### config.mk
export PLATFORM = asap7
export DESIGN_NAME = collatz_seq
export DESIGN_NICKNAME = d
export VERILOG_FILES = /design/src/rtl/collatz_seq.sv
export SDC_FILE = /design/constraint.sdc
export NUM_CORES = 1
export LEC_CHECK = 0
export BUFFER_PORTS_ARGS = -buffer_cell BUFx2_ASAP7_75t_R
export CAP_MARGIN = 40
export CORE_AREA = 1 1 10.1 10.3
export CORNER = BC
export DETAILED_ROUTE_END_ITERATION = 12
export DIE_AREA = 0 0 11.1 11.3
export HOLD_SLACK_MARGIN = 6.0
export PLACE_DENSITY_LB_ADDON = 0.2
export SLEW_MARGIN = 0
export SYNTH_ARGS = -nofsm -noshare
export SYNTH_HDL_FRONTEND = slang
export SYNTH_SLANG_ARGS = --single-unit
### constraint.sdc
# times in ps, capacitances in fF
create_clock -name clk -period 270 [get_ports clk]
set_input_delay 54 -clock clk [delete_from_list [all_inputs] [get_ports clk]]
set_output_delay 54 -clock clk [all_outputs]
set_load 1 [all_outputs]
### src/rtl/collatz_seq.sv
// Collatz sequence generator: emits seed, then each successor, one element per
// accepted beat until the value reaches 1 or 3n+1 no longer fits in W bits.
module collatz_seq #(
  parameter int W     = 16,
  parameter int CNT_W = 8
) (
  input  logic             clk,
  input  logic             rst,
  input  logic             start,
  input  logic [W-1:0]     seed,
  output logic             busy,
  output logic             out_valid,
  input  logic             out_ready,
  output logic [W-1:0]     out_data,
  output logic [CNT_W-1:0] steps,
  output logic             done,
  output logic             err
);

  typedef enum logic [1:0] {IDLE, RUN, DONE, ERR} state_t;

  state_t           state, state_n;
  logic [W-1:0]     value, value_n;
  logic [CNT_W-1:0] steps_n;
  logic [W+1:0]     trip;

  // 3*v+1 at W+2 bits so overflow out of W bits is visible in the top bits
  function automatic logic [W+1:0] triple_inc(input logic [W-1:0] v);
    logic [W+1:0] x;
    x = {2'b00, v};
    return (x << 1) + x + {{(W+1){1'b0}}, 1'b1};
  endfunction

  function automatic logic [CNT_W-1:0] sat_inc(input logic [CNT_W-1:0] c);
    return (&c) ? c : c + {{(CNT_W-1){1'b0}}, 1'b1};
  endfunction

  always_comb begin
    state_n = state;
    value_n = value;
    steps_n = steps;
    trip    = triple_inc(value);
    case (state)
      RUN: begin
        if (out_ready) begin
          if (value == {{(W-1){1'b0}}, 1'b1}) begin
            state_n = DONE;
          end else if (!value[0]) begin
            value_n = value >> 1;
            steps_n = sat_inc(steps);
          end else if (trip[W+1:W] != 2'b00) begin
            state_n = ERR;
          end else begin
            value_n = trip[W-1:0];
            steps_n = sat_inc(steps);
          end
        end
      end
      default: begin
        // IDLE, DONE and ERR all accept a new sequence
        if (start) begin
          steps_n = '0;
          if (seed == '0) begin
            state_n = ERR;
          end else begin
            state_n = RUN;
            value_n = seed;
          end
        end
      end
    endcase
  end

  always_ff @(posedge clk) begin
    if (rst) begin
      state <= IDLE;
      value <= '0;
      steps <= '0;
    end else begin
      state <= state_n;
      value <= value_n;
      steps <= steps_n;
    end
  end

  assign busy      = (state == RUN);
  assign done      = (state == DONE);
  assign err       = (state == ERR);
  assign out_valid = (state == RUN);
  assign out_data  = out_valid ? value : '0;

endmodule

==> results of run 1 <==
==> per-layer routing <==
| layer | routed length [µm] | share of wire [%] | GRT usage (%) |
|---|---|---|---|
| M2 | 366 | 38 | 22.1 |
| M5 | 29 | 3.0 | 2.08 |
| M7 | 0 | 0 | 0 |
| M3 | 463 | 48 | 19.1 |
| M4 | 108 | 11 | 2.55 |
| M6 | 0 | 0 | 0 |
==> worst paths after layout <==
| check | depth (start not counted) | end | slack [ps] |
|---|---|---|---|
| worst min-delay path | 2 | state[0] | 35 |
| worst max-delay path | 7 | value[3] | 18 |
| worst max register to register | 7 | value[3] | 18 |
| worst min register to register | 2 | steps[7] | 52 |
==> report_power, final <==
part           switching (mW)  internal (mW)  leakage [nW]
combinational           0.132          0.149          24.0
clock                  0.0471         0.0242         0.217
sequential             0.0217          0.160          4.21
==> cells in the mapped netlist <==
cell and n:
AOI211x1 12, BUFx6f 4, AOI22x1 1, BUFx2 25, AO22x1 7, XNOR2x2 16, BUFx4f 1, AOI221x1 1
AND2x2 13, AND4x1 8, OA22x2 4, AND3x1 35, NAND2x1 4, OR3x2 1, DFFHQNx1 26, OA31x2 1
AO221x2 1, AO21x2 1, OR3x1 11, OR5x1 1, AND2x4 1, OAI21x1 9, AO21x1 21, XOR2x2 3
OR4x1 9, AO222x2 1, OA211x2 19, INVx2 3, INVx1 33, BUFx3 3, AO32x1 5, NOR2x1 16
AOI21x1 11, FAx1 1, AO221x1 3, NAND2x2 1, OR2x2 2, AND5x1 3, OA21x2 25, NAND3x1 1
==> registers in the layout, summed over array words and instances (netlist names) <==
signal	count
steps	8
state	2
value	16
==> area by class of cell <==
cell class / count / area [µm²] / share of cell area [%]
clock buffer: 4 / 0.335 / 0.743
timing repair buffer: 75 / 5.93 / 13.2
tap: 68 / 1.98 / 4.40
multi-input combinational: 248 / 27.7 / 61.3
inverter: 36 / 1.62 / 3.59
sequential: 26 / 7.58 / 16.8
==> metrics by stage <==
stage                     power [mW]  cells
after detailed placement       0.467    453
after global placement         0.466    453
after CTS                      0.533    457
after floorplan                0.425    343
after global routing           0.549    457
final                          0.535    457
==> placed cells by master, fill, tap and decap left out, drive strengths merged, types with 2 or more instances in the layout <==
| master | instances |
|---|---|
| OR2 | 2 |
| OA21 | 25 |
| AND3 | 35 |
| AO32 | 5 |
| OAI21 | 9 |
| INV | 36 |
| AO22 | 7 |
| XNOR2 | 16 |
| NAND2 | 5 |
| AOI21 | 11 |
| OA211 | 19 |
| DFFHQN | 26 |
| XOR2 | 3 |
| AND2 | 14 |
| NOR2 | 16 |
| OR3 | 12 |
| AO21 | 22 |
| BUF | 79 |
| AO221 | 4 |
| OR4 | 9 |
| AOI211 | 12 |
| OA22 | 4 |
| AND4 | 8 |
| AND5 | 3 |
==> kinds of logic after synthesis <==
family / count (synthesis)
AOI/OAI and AO/OA: 122
and+or+nand+nor: 106
buffers and inverters: 69
DFF: 26
xor gates and xnor gates: 19
adders and majority gates: 1
==> impl_metrics.env, run 1 <==
export IMPL_numCtsBuffers=3
export IMPL_synth_compound_area_share_pct=36.7
export IMPL_synth_seq_cells=26
export IMPL_drive_gt1_share_pct=44.0
export IMPL_path_max_fanout=13
export IMPL_num_fill_cells=498
export IMPL_synth_simple_gate_area_share_pct=24.8
export IMPL_die_width_um=11.1
export IMPL_fin_area_um2=45.1
export IMPL_clk_latency_ps=39
export IMPL_slew_viol_final=0
export IMPL_critPathCaptureType="flop"
export IMPL_synthAdderAreaFrac_pct=0.515
export IMPL_leakage_nw=28.4
export IMPL_syn_inst=343
export IMPL_worst_path_buf_inv=0
export IMPL_io_buffers=47
export IMPL_drt_total_wl_um=968
export IMPL_min_from="start"
export IMPL_yosysWarnings=1
export IMPL_synth_xor_xnor_area_share_pct=7.69
export IMPL_die_height_um=11.3
export IMPL_critPathSlowestCell="DFFHQNx1"
export IMPL_setup_viol=0
export IMPL_status="finished, final reports clean"
export IMPL_maxCapViolCount=0
export IMPL_min_period_ps=252
export IMPL_gp_congestion=0.558
export IMPL_reg2reg_from="value[5]"
export IMPL_grt_usage_pct=9.47
export IMPL_clockBufferDepth=2
export IMPL_coreArea_um2=83.3
export IMPL_area_growth_syn_to_layout_pct=13.8
export IMPL_antenna_cells=0
export IMPL_totalNegativeSetupSlack_ps=0
export IMPL_slew_headroom_pct=76.9
export IMPL_drt_pass1_iterations=3
export IMPL_drc=0
export IMPL_finClkSkew_ps=4.09
export IMPL_syn_nets=364
export IMPL_worstMarginPinSlew_ps=74.0
export IMPL_dpl_instance_area_um2=44.8
export IMPL_hold_class="in2reg"
export IMPL_place_hpwl_um=738
export IMPL_initial_core_util_pct=47.6
export IMPL_avgRoutedWirePerCell_um=2.12
export IMPL_holdWs_ps=34.8
export IMPL_cts_clk_slew_worst_paths_ps=35
export IMPL_grt_start_max_net_pins=27
export IMPL_ys_types=40
export IMPL_path_cells="OA21x2 -> OR3x1 -> AO221x2 -> AO21x2 -> OA21x2 -> OA211x2 -> AOI211x1"
export IMPL_required_ps=300
export IMPL_antenna_left=0
export IMPL_setup_slack_ps=17.6
export IMPL_synth_top_area_share_pct=19.1
export IMPL_ios=48
export IMPL_cp_common_cell="OA21x2"
export IMPL_htreeDepth=1
export IMPL_cp_arrival_ps=282
export IMPL_critPathMaxStageDelay_ps=63
export IMPL_synth_comb_area_leader="compound AO/OA/AOI/OAI gates"
export IMPL_vdd_drop_max_mv=2.59
export IMPL_grt_first_pass_wirelength_um=1530
export IMPL_cts_tree="built"
export IMPL_cp_start_kind="flop"
export IMPL_fp_row_count=34
export IMPL_ctsHoldBuffers=0
export IMPL_grt_setup_unrepaired="false"
export IMPL_pre_cts_ws_ps=10.6
export IMPL_final_net_count=411
export IMPL_cts_resized=0
export IMPL_grt_overflow=0
export IMPL_dr_total_vias=3442
export IMPL_ys_seq_area_share_pct=19.1
export IMPL_drtIter0Drc=120
export IMPL_grt_pass1_vias=3110
export IMPL_crit_family="compound AO/OA/AOI/OAI gates"
export IMPL_synthesis_area_um2=39.6
export IMPL_synth_area_per_cell_um2=0.116
export IMPL_clockRootBuffer="BUFx2"
export IMPL_max_clock_freq_mhz=3960
export IMPL_cts_sinks=26
export IMPL_timing_final_hold_violations=0
export IMPL_critPathLaunch="value[5]"
export IMPL_post_cts_setup_buffers=0
export IMPL_vias_per_cell=7.53
export IMPL_dieArea_um2=125
export IMPL_final_core_utilization_pct=54.2
export IMPL_ys_top_cells_by_area="DFFHQNx1, AND3x1, XNOR2x2"
export IMPL_p_per_area_nw_per_um2=11900
export IMPL_critPathKind="reg2reg"
export IMPL_min_period_over_period_pct=93.5
export IMPL_yosys_area_top_type="DFFHQNx1"
No activity file was read; power rests on OpenSTA's default activity.
==> inputs of run 2 (changes only) <==
CELL_PAD_IN_SITES_DETAIL_PLACEMENT = 1   (was not set)
CELL_PAD_IN_SITES_GLOBAL_PLACEMENT = 2   (was not set)
CORE_AREA = 1 1 12.1 12.3   (was 1 1 10.1 10.3)
DIE_AREA = 0 0 13.1 13.3   (was 0 0 11.1 11.3)
==> run 2 against run 1 <==
Setup slack lost 8.0 ps. Global-route usage shrank 1.6 points. Wire length increased by 16%. Die area grew 39%. Utilization decreased by 16 points. Hold slack got worse by 3.3 ps. Sequential power about the same. Clock power grew 18%. Clock-buffer cell count unchanged. Sequential cell count unchanged. Register-to-register slack got worse by 8 ps. Clock skew shrank 1.1 ps. Critical path type unchanged. Highest routed layer unchanged.
==> impl_metrics.env, run 2 (synthesis results as in run 1) <==
export IMPL_critPathSlowestCell="DFFHQNx1"
export IMPL_worst_path_buf_inv=1
export IMPL_cts_tree="built"
export IMPL_min_period_ps=260
export IMPL_cp_arrival_ps=291
export IMPL_drtIter0Drc=75
export IMPL_hold_depth=2
export IMPL_worstMarginPinSlew_ps=84.8
export IMPL_regMostFlops="value"
export IMPL_required_ps=300
export IMPL_num_fill_cells=797
export IMPL_avgRoutedWirePerCell_um=2.35
export IMPL_ios=48
export IMPL_gp_congestion=0.544
export IMPL_die_height_um=13.3
export IMPL_maxCapViolCount=0
export IMPL_numCtsBuffers=3
export IMPL_final_core_utilization_pct=37.8
export IMPL_fp_row_count=41
export IMPL_antenna_left=0
export IMPL_final_cell_mix="BUFx2, AND3x1, INVx1, BUFx3, DFFHQNx1"
export IMPL_clockRootBuffer="BUFx4"
export IMPL_grt_setup_unrepaired="false"
export IMPL_hold_end="state[0]"
export IMPL_coreArea_um2=123
export IMPL_dr_total_vias=3447
export IMPL_clk_latency_ps=42
export IMPL_crit_family="compound AO/OA/AOI/OAI gates"
export IMPL_area_growth_syn_to_layout_pct=16.7
export IMPL_finClkSkew_ps=2.94
export IMPL_final_common_cell="BUFx2"
export IMPL_min_period_over_period_pct=96.4
export IMPL_post_cts_setup_buffers=0
export IMPL_grt_first_pass_wirelength_um=1760
export IMPL_die_width_um=13.1
export IMPL_min_from="start"
export IMPL_critPathCaptureType="flop"
export IMPL_setup_viol=0
export IMPL_reg_largest_list="value: 16 flops, steps: 8 flops, state: 2 flops"
export IMPL_hold_class="in2reg"
export IMPL_dieArea_um2=174
export IMPL_r2r_setup_slack_ps=10
export IMPL_cts_resized=0
export IMPL_timing_final_hold_violations=0
export IMPL_htreeDepth=1
export IMPL_p_per_area_nw_per_um2=12000
export IMPL_grt_overflow=0
export IMPL_stdcell_count=478
export IMPL_initial_core_util_pct=32.3
export IMPL_vdd_drop_max_mv=4.62
export IMPL_path_cells="INVx1 -> FAx1 -> AO22x1 -> AO21x1 -> NOR2x1 -> AO222x2 -> XNOR2x2 -> OA211x2 -> AOI211x1"
export IMPL_clockBufferDepth=2
export IMPL_drc=0
export IMPL_place_hpwl_um=889
export IMPL_final_net_count=418
export IMPL_largest_reg_flops=16
export IMPL_grt_pass1_vias=3357
export IMPL_path_max_fanout=7
export IMPL_reg2reg_from="value[2]"
export IMPL_drive_gt1_share_pct=44.9
export IMPL_io_buffers=47
export IMPL_antenna_cells=0
export IMPL_slew_viol_final=0
export IMPL_critPathMaxStageDelay_ps=57
export IMPL_leakage_nw=29.3
export IMPL_grt_usage_pct=7.90
export IMPL_cts_clk_slew_worst_paths_ps=22
export IMPL_dpl_cell_count=474
export IMPL_vias_per_cell=7.21
export IMPL_drt_total_wl_um=1120
export IMPL_totalNegativeSetupSlack_ps=0
export IMPL_max_clock_freq_mhz=3840
export IMPL_cts_sinks=26
export IMPL_grt_start_max_net_pins=27
export IMPL_rr_endpoint="value[13]"
export IMPL_rr_worst_depth=9
export IMPL_status="finished, final reports clean"
export IMPL_slew_headroom_pct=73.5
export IMPL_cp_start_kind="flop"
export IMPL_ctsHoldBuffers=0
export IMPL_critPathKind="reg2reg"
export IMPL_drt_pass1_iterations=2
## run 2: worst max path at each step
stage              from        end  slack (ps)  cells past startpoint
2_1_floorplan  value[2]  value[13]          10                     10
3_3_place_gp    seed[7]   value[9]          10                      8
3_5_place_dp    seed[7]  value[10]           7                      8
4_1_cts        value[2]  value[13]          10                      9
5_1_grt        value[2]  value[13]         0.2                      9
6_report       value[2]  value[13]          10                      9
## run 2: through the flow
step / setup slack [ps] / hold slack [ps] / total power, mW / cell area, µm²
floorplan: 10.5 / 49.8 / 0.425 / 39.6
global placement: 9.86 / 49.5 / 0.477 / 45.9
detailed placement: 6.57 / 49.3 / 0.479 / 45.9
CTS: 9.52 / 30.9 / 0.558 / 46.3
global route: 0.179 / 30.3 / 0.577 / 46.3
finish: 9.61 / 31.5 / 0.556 / 46.3
## run 2: area by class of cell
class	count	area (µm²)	share of cell area [%]
inverters	36	1.62	3.50
flip-flops and latches	26	7.58	16.4
repair buffers	82	6.60	14.3
multi-input cells	248	27.7	59.8
well taps	82	2.39	5.17
clock buffers	4	0.423	0.914
## run 2: where the power goes
part / internal [mW] / switching (mW)
Combinational: 0.155 / 0.134
Sequential: 0.160 / 0.0228
Clock: 0.0359 / 0.0485
Total: 0.351 / 0.205
## run 2: layer usage
layer	vias up	wire length [µm]	GRT usage (%)
M1	1346	-	-
M2	1934	452	18.2
M3	138	577	16.8
M4	29	65	1.73
M5	0	27	1.47
M6	0	0	0
M7	-	0	0
==> inputs of run 3 (changes only) <==
CORE_AREA = 1 1 11.6 11.8   (was 1 1 12.1 12.3)
DIE_AREA = 0 0 12.6 12.8   (was 0 0 13.1 13.3)
SETUP_SLACK_MARGIN = 30.0   (was not set)
SLEW_MARGIN = 20   (was 0)
clock period = 250 ps   (was 270 ps; I/O delays follow)
==> run 3 against run 2 <==
Clock-buffer cell count unchanged. Register-to-register slack better by 2 ps. Sequential share of layout area shrank 1.1 points. Combinational power rose by 27%. Setup slack better by 2.1 ps. Cell count is 6.7% higher. Power increased by 15%. Sequential power rose by 7%.
==> impl_metrics.env, run 3 (synthesis results as in run 1) <==
export IMPL_grt_usage_pct=8.41
export IMPL_cp_arrival_ps=269
export IMPL_leakage_nw=35.5
export IMPL_final_cell_mix="BUFx2, BUFx3, AND3x1"
export IMPL_critPathMaxStageDelay_ps=57
export IMPL_min_period_over_period_pct=95.3
export IMPL_critPathCaptureType="flop"
export IMPL_critPathKind="reg2reg"
export IMPL_dr_total_vias=3630
export IMPL_worstMarginPinSlew_ps=67.3
export IMPL_ios=48
export IMPL_coreArea_um2=111
export IMPL_vias_per_cell=7.12
export IMPL_drt_pass1_iterations=4
export IMPL_grt_first_pass_wirelength_um=1760
export IMPL_maxCapViolCount=0
export IMPL_slew_viol_final=0
export IMPL_finClkSkew_ps=4.88
export IMPL_slew_headroom_pct=79.0
export IMPL_vdd_drop_max_mv=4.00
export IMPL_timing_final_hold_violations=0
export IMPL_cp_start_kind="flop"
export IMPL_min_period_ps=238
export IMPL_io_buffers=47
export IMPL_place_hpwl_um=854
export IMPL_clk_latency_ps=40
export IMPL_die_height_um=12.8
export IMPL_avgRoutedWirePerCell_um=2.27
export IMPL_clockBufferDepth=2
export IMPL_path_max_fanout=7
export IMPL_stdcell_count=510
export IMPL_antenna_cells=0
export IMPL_grt_pass1_vias=3387
export IMPL_max_clock_freq_mhz=4200
export IMPL_area_growth_syn_to_layout_pct=28.5
export IMPL_gp_congestion=0.553
export IMPL_totalNegativeSetupSlack_ps=0
export IMPL_grt_overflow=0
export IMPL_path_cells="AND4x1 -> OR3x1 -> AO221x2 -> AO21x2 -> OA21x2 -> BUFx6f -> NOR2x2 -> OA31x2"
export IMPL_num_fill_cells=789
export IMPL_reg_largest_list="value: 16 flops, steps: 8 flops, state: 2 flops"
export IMPL_final_net_count=454
export IMPL_cts_clk_slew_worst_paths_ps=37
export IMPL_critPathSlowestCell="DFFHQNx2"
export IMPL_required_ps=281
export IMPL_htreeDepth=1
export IMPL_numCtsBuffers=3
export IMPL_drc=0
export IMPL_drtIter0Drc=90
export IMPL_fp_row_count=39
export IMPL_initial_core_util_pct=35.8
export IMPL_dpl_cell_count=477
export IMPL_dieArea_um2=161
export IMPL_drive_gt1_share_pct=54.9
export IMPL_r2r_setup_slack_ps=12
export IMPL_p_per_area_nw_per_um2=12600
export IMPL_die_width_um=12.6
export IMPL_ctsHoldBuffers=0
export IMPL_clockRootBuffer="BUFx2"
export IMPL_setup_viol=0
export IMPL_final_common_cell="BUFx2"
export IMPL_grt_setup_unrepaired="true"
export IMPL_largest_reg_flops=16
export IMPL_grt_start_max_net_pins=27
export IMPL_drt_total_wl_um=1160
export IMPL_cts_tree="built"
export IMPL_antenna_left=0
export IMPL_status="finished, final reports clean"
export IMPL_cts_sinks=26
export IMPL_hold_class="in2reg"
export IMPL_regMostFlops="value"
-- run 3: per-layer routing --
| layer | global-route usage, % | vias up | wire length, µm | share of wire, % |
|---|---|---|---|---|
| M7 | 0 | - | 0 | 0 |
| M1 | - | 1420 | - | - |
| M5 | 1.22 | 0 | 21 | 1.8 |
| M3 | 17.7 | 171 | 576 | 50 |
| M2 | 20.1 | 2008 | 495 | 43 |
| M4 | 1.48 | 31 | 66 | 5.7 |
| M6 | 0 | 0 | 0 | 0 |
-- run 3: worst max-delay path: cells and delay by family (launching register included) --
kind                   cells  cell delay (ps)
flip-flops                 1               57
buffers and inverters      1               19
AO/OA/AOI/OAI              4              103
AND/OR/NAND/NOR            3               48
-- run 3: path summary, 6_finish.rpt --
path | startpoint | endpoint | cells past startpoint
max | value[5] | steps[2] | 8
min | start | state[0] | 2
max reg2reg | value[5] | steps[2] | 8
min reg2reg | steps[7] | steps[7] | 2
-- run 3: what timing repair did --
item,in CTS,in global routing
setup buffers,19,7
cloned,2,1
endpoints found under the setup margin,30,33
hold endpoints to repair,0,0
resized for setup,21,22
pin swaps,15,15
-- run 3: cell type report --
class / count / area (µm²) / area share, %
Tap cell: 78 / 2.27 / 4.46
Timing Repair Buffer: 117 / 10.7 / 21.0
Inverter: 36 / 1.76 / 3.46
Multi-Input combinational cell: 249 / 28.1 / 55.2
Sequential cell: 26 / 7.77 / 15.3
Clock buffer: 4 / 0.335 / 0.658
-- run 3: power breakdown --
group	leakage, nW	switching [mW]	total, mW	internal, mW
logic	30.5	0.163	0.366	0.204
registers	4.74	0.0205	0.196	0.176
clock network	0.217	0.0523	0.0785	0.0261
total	35.5	0.235	0.641	0.406
-- run 3: through the flow --
stage                     power (mW)  instance area, µm²  setup WS (ps)  util (%)  hold WS (ps)
final                          0.641                51.0           11.7      46.0          29.8
after global routing           0.662                51.0           5.65      46.0          27.6
after CTS                      0.628                49.6           9.94      44.7          28.6
after detailed placement       0.525                46.8          0.282      42.2          50.7
after global placement         0.524                46.8          0.778      42.2          50.9
after floorplan                0.465                40.1           8.98         -          49.8
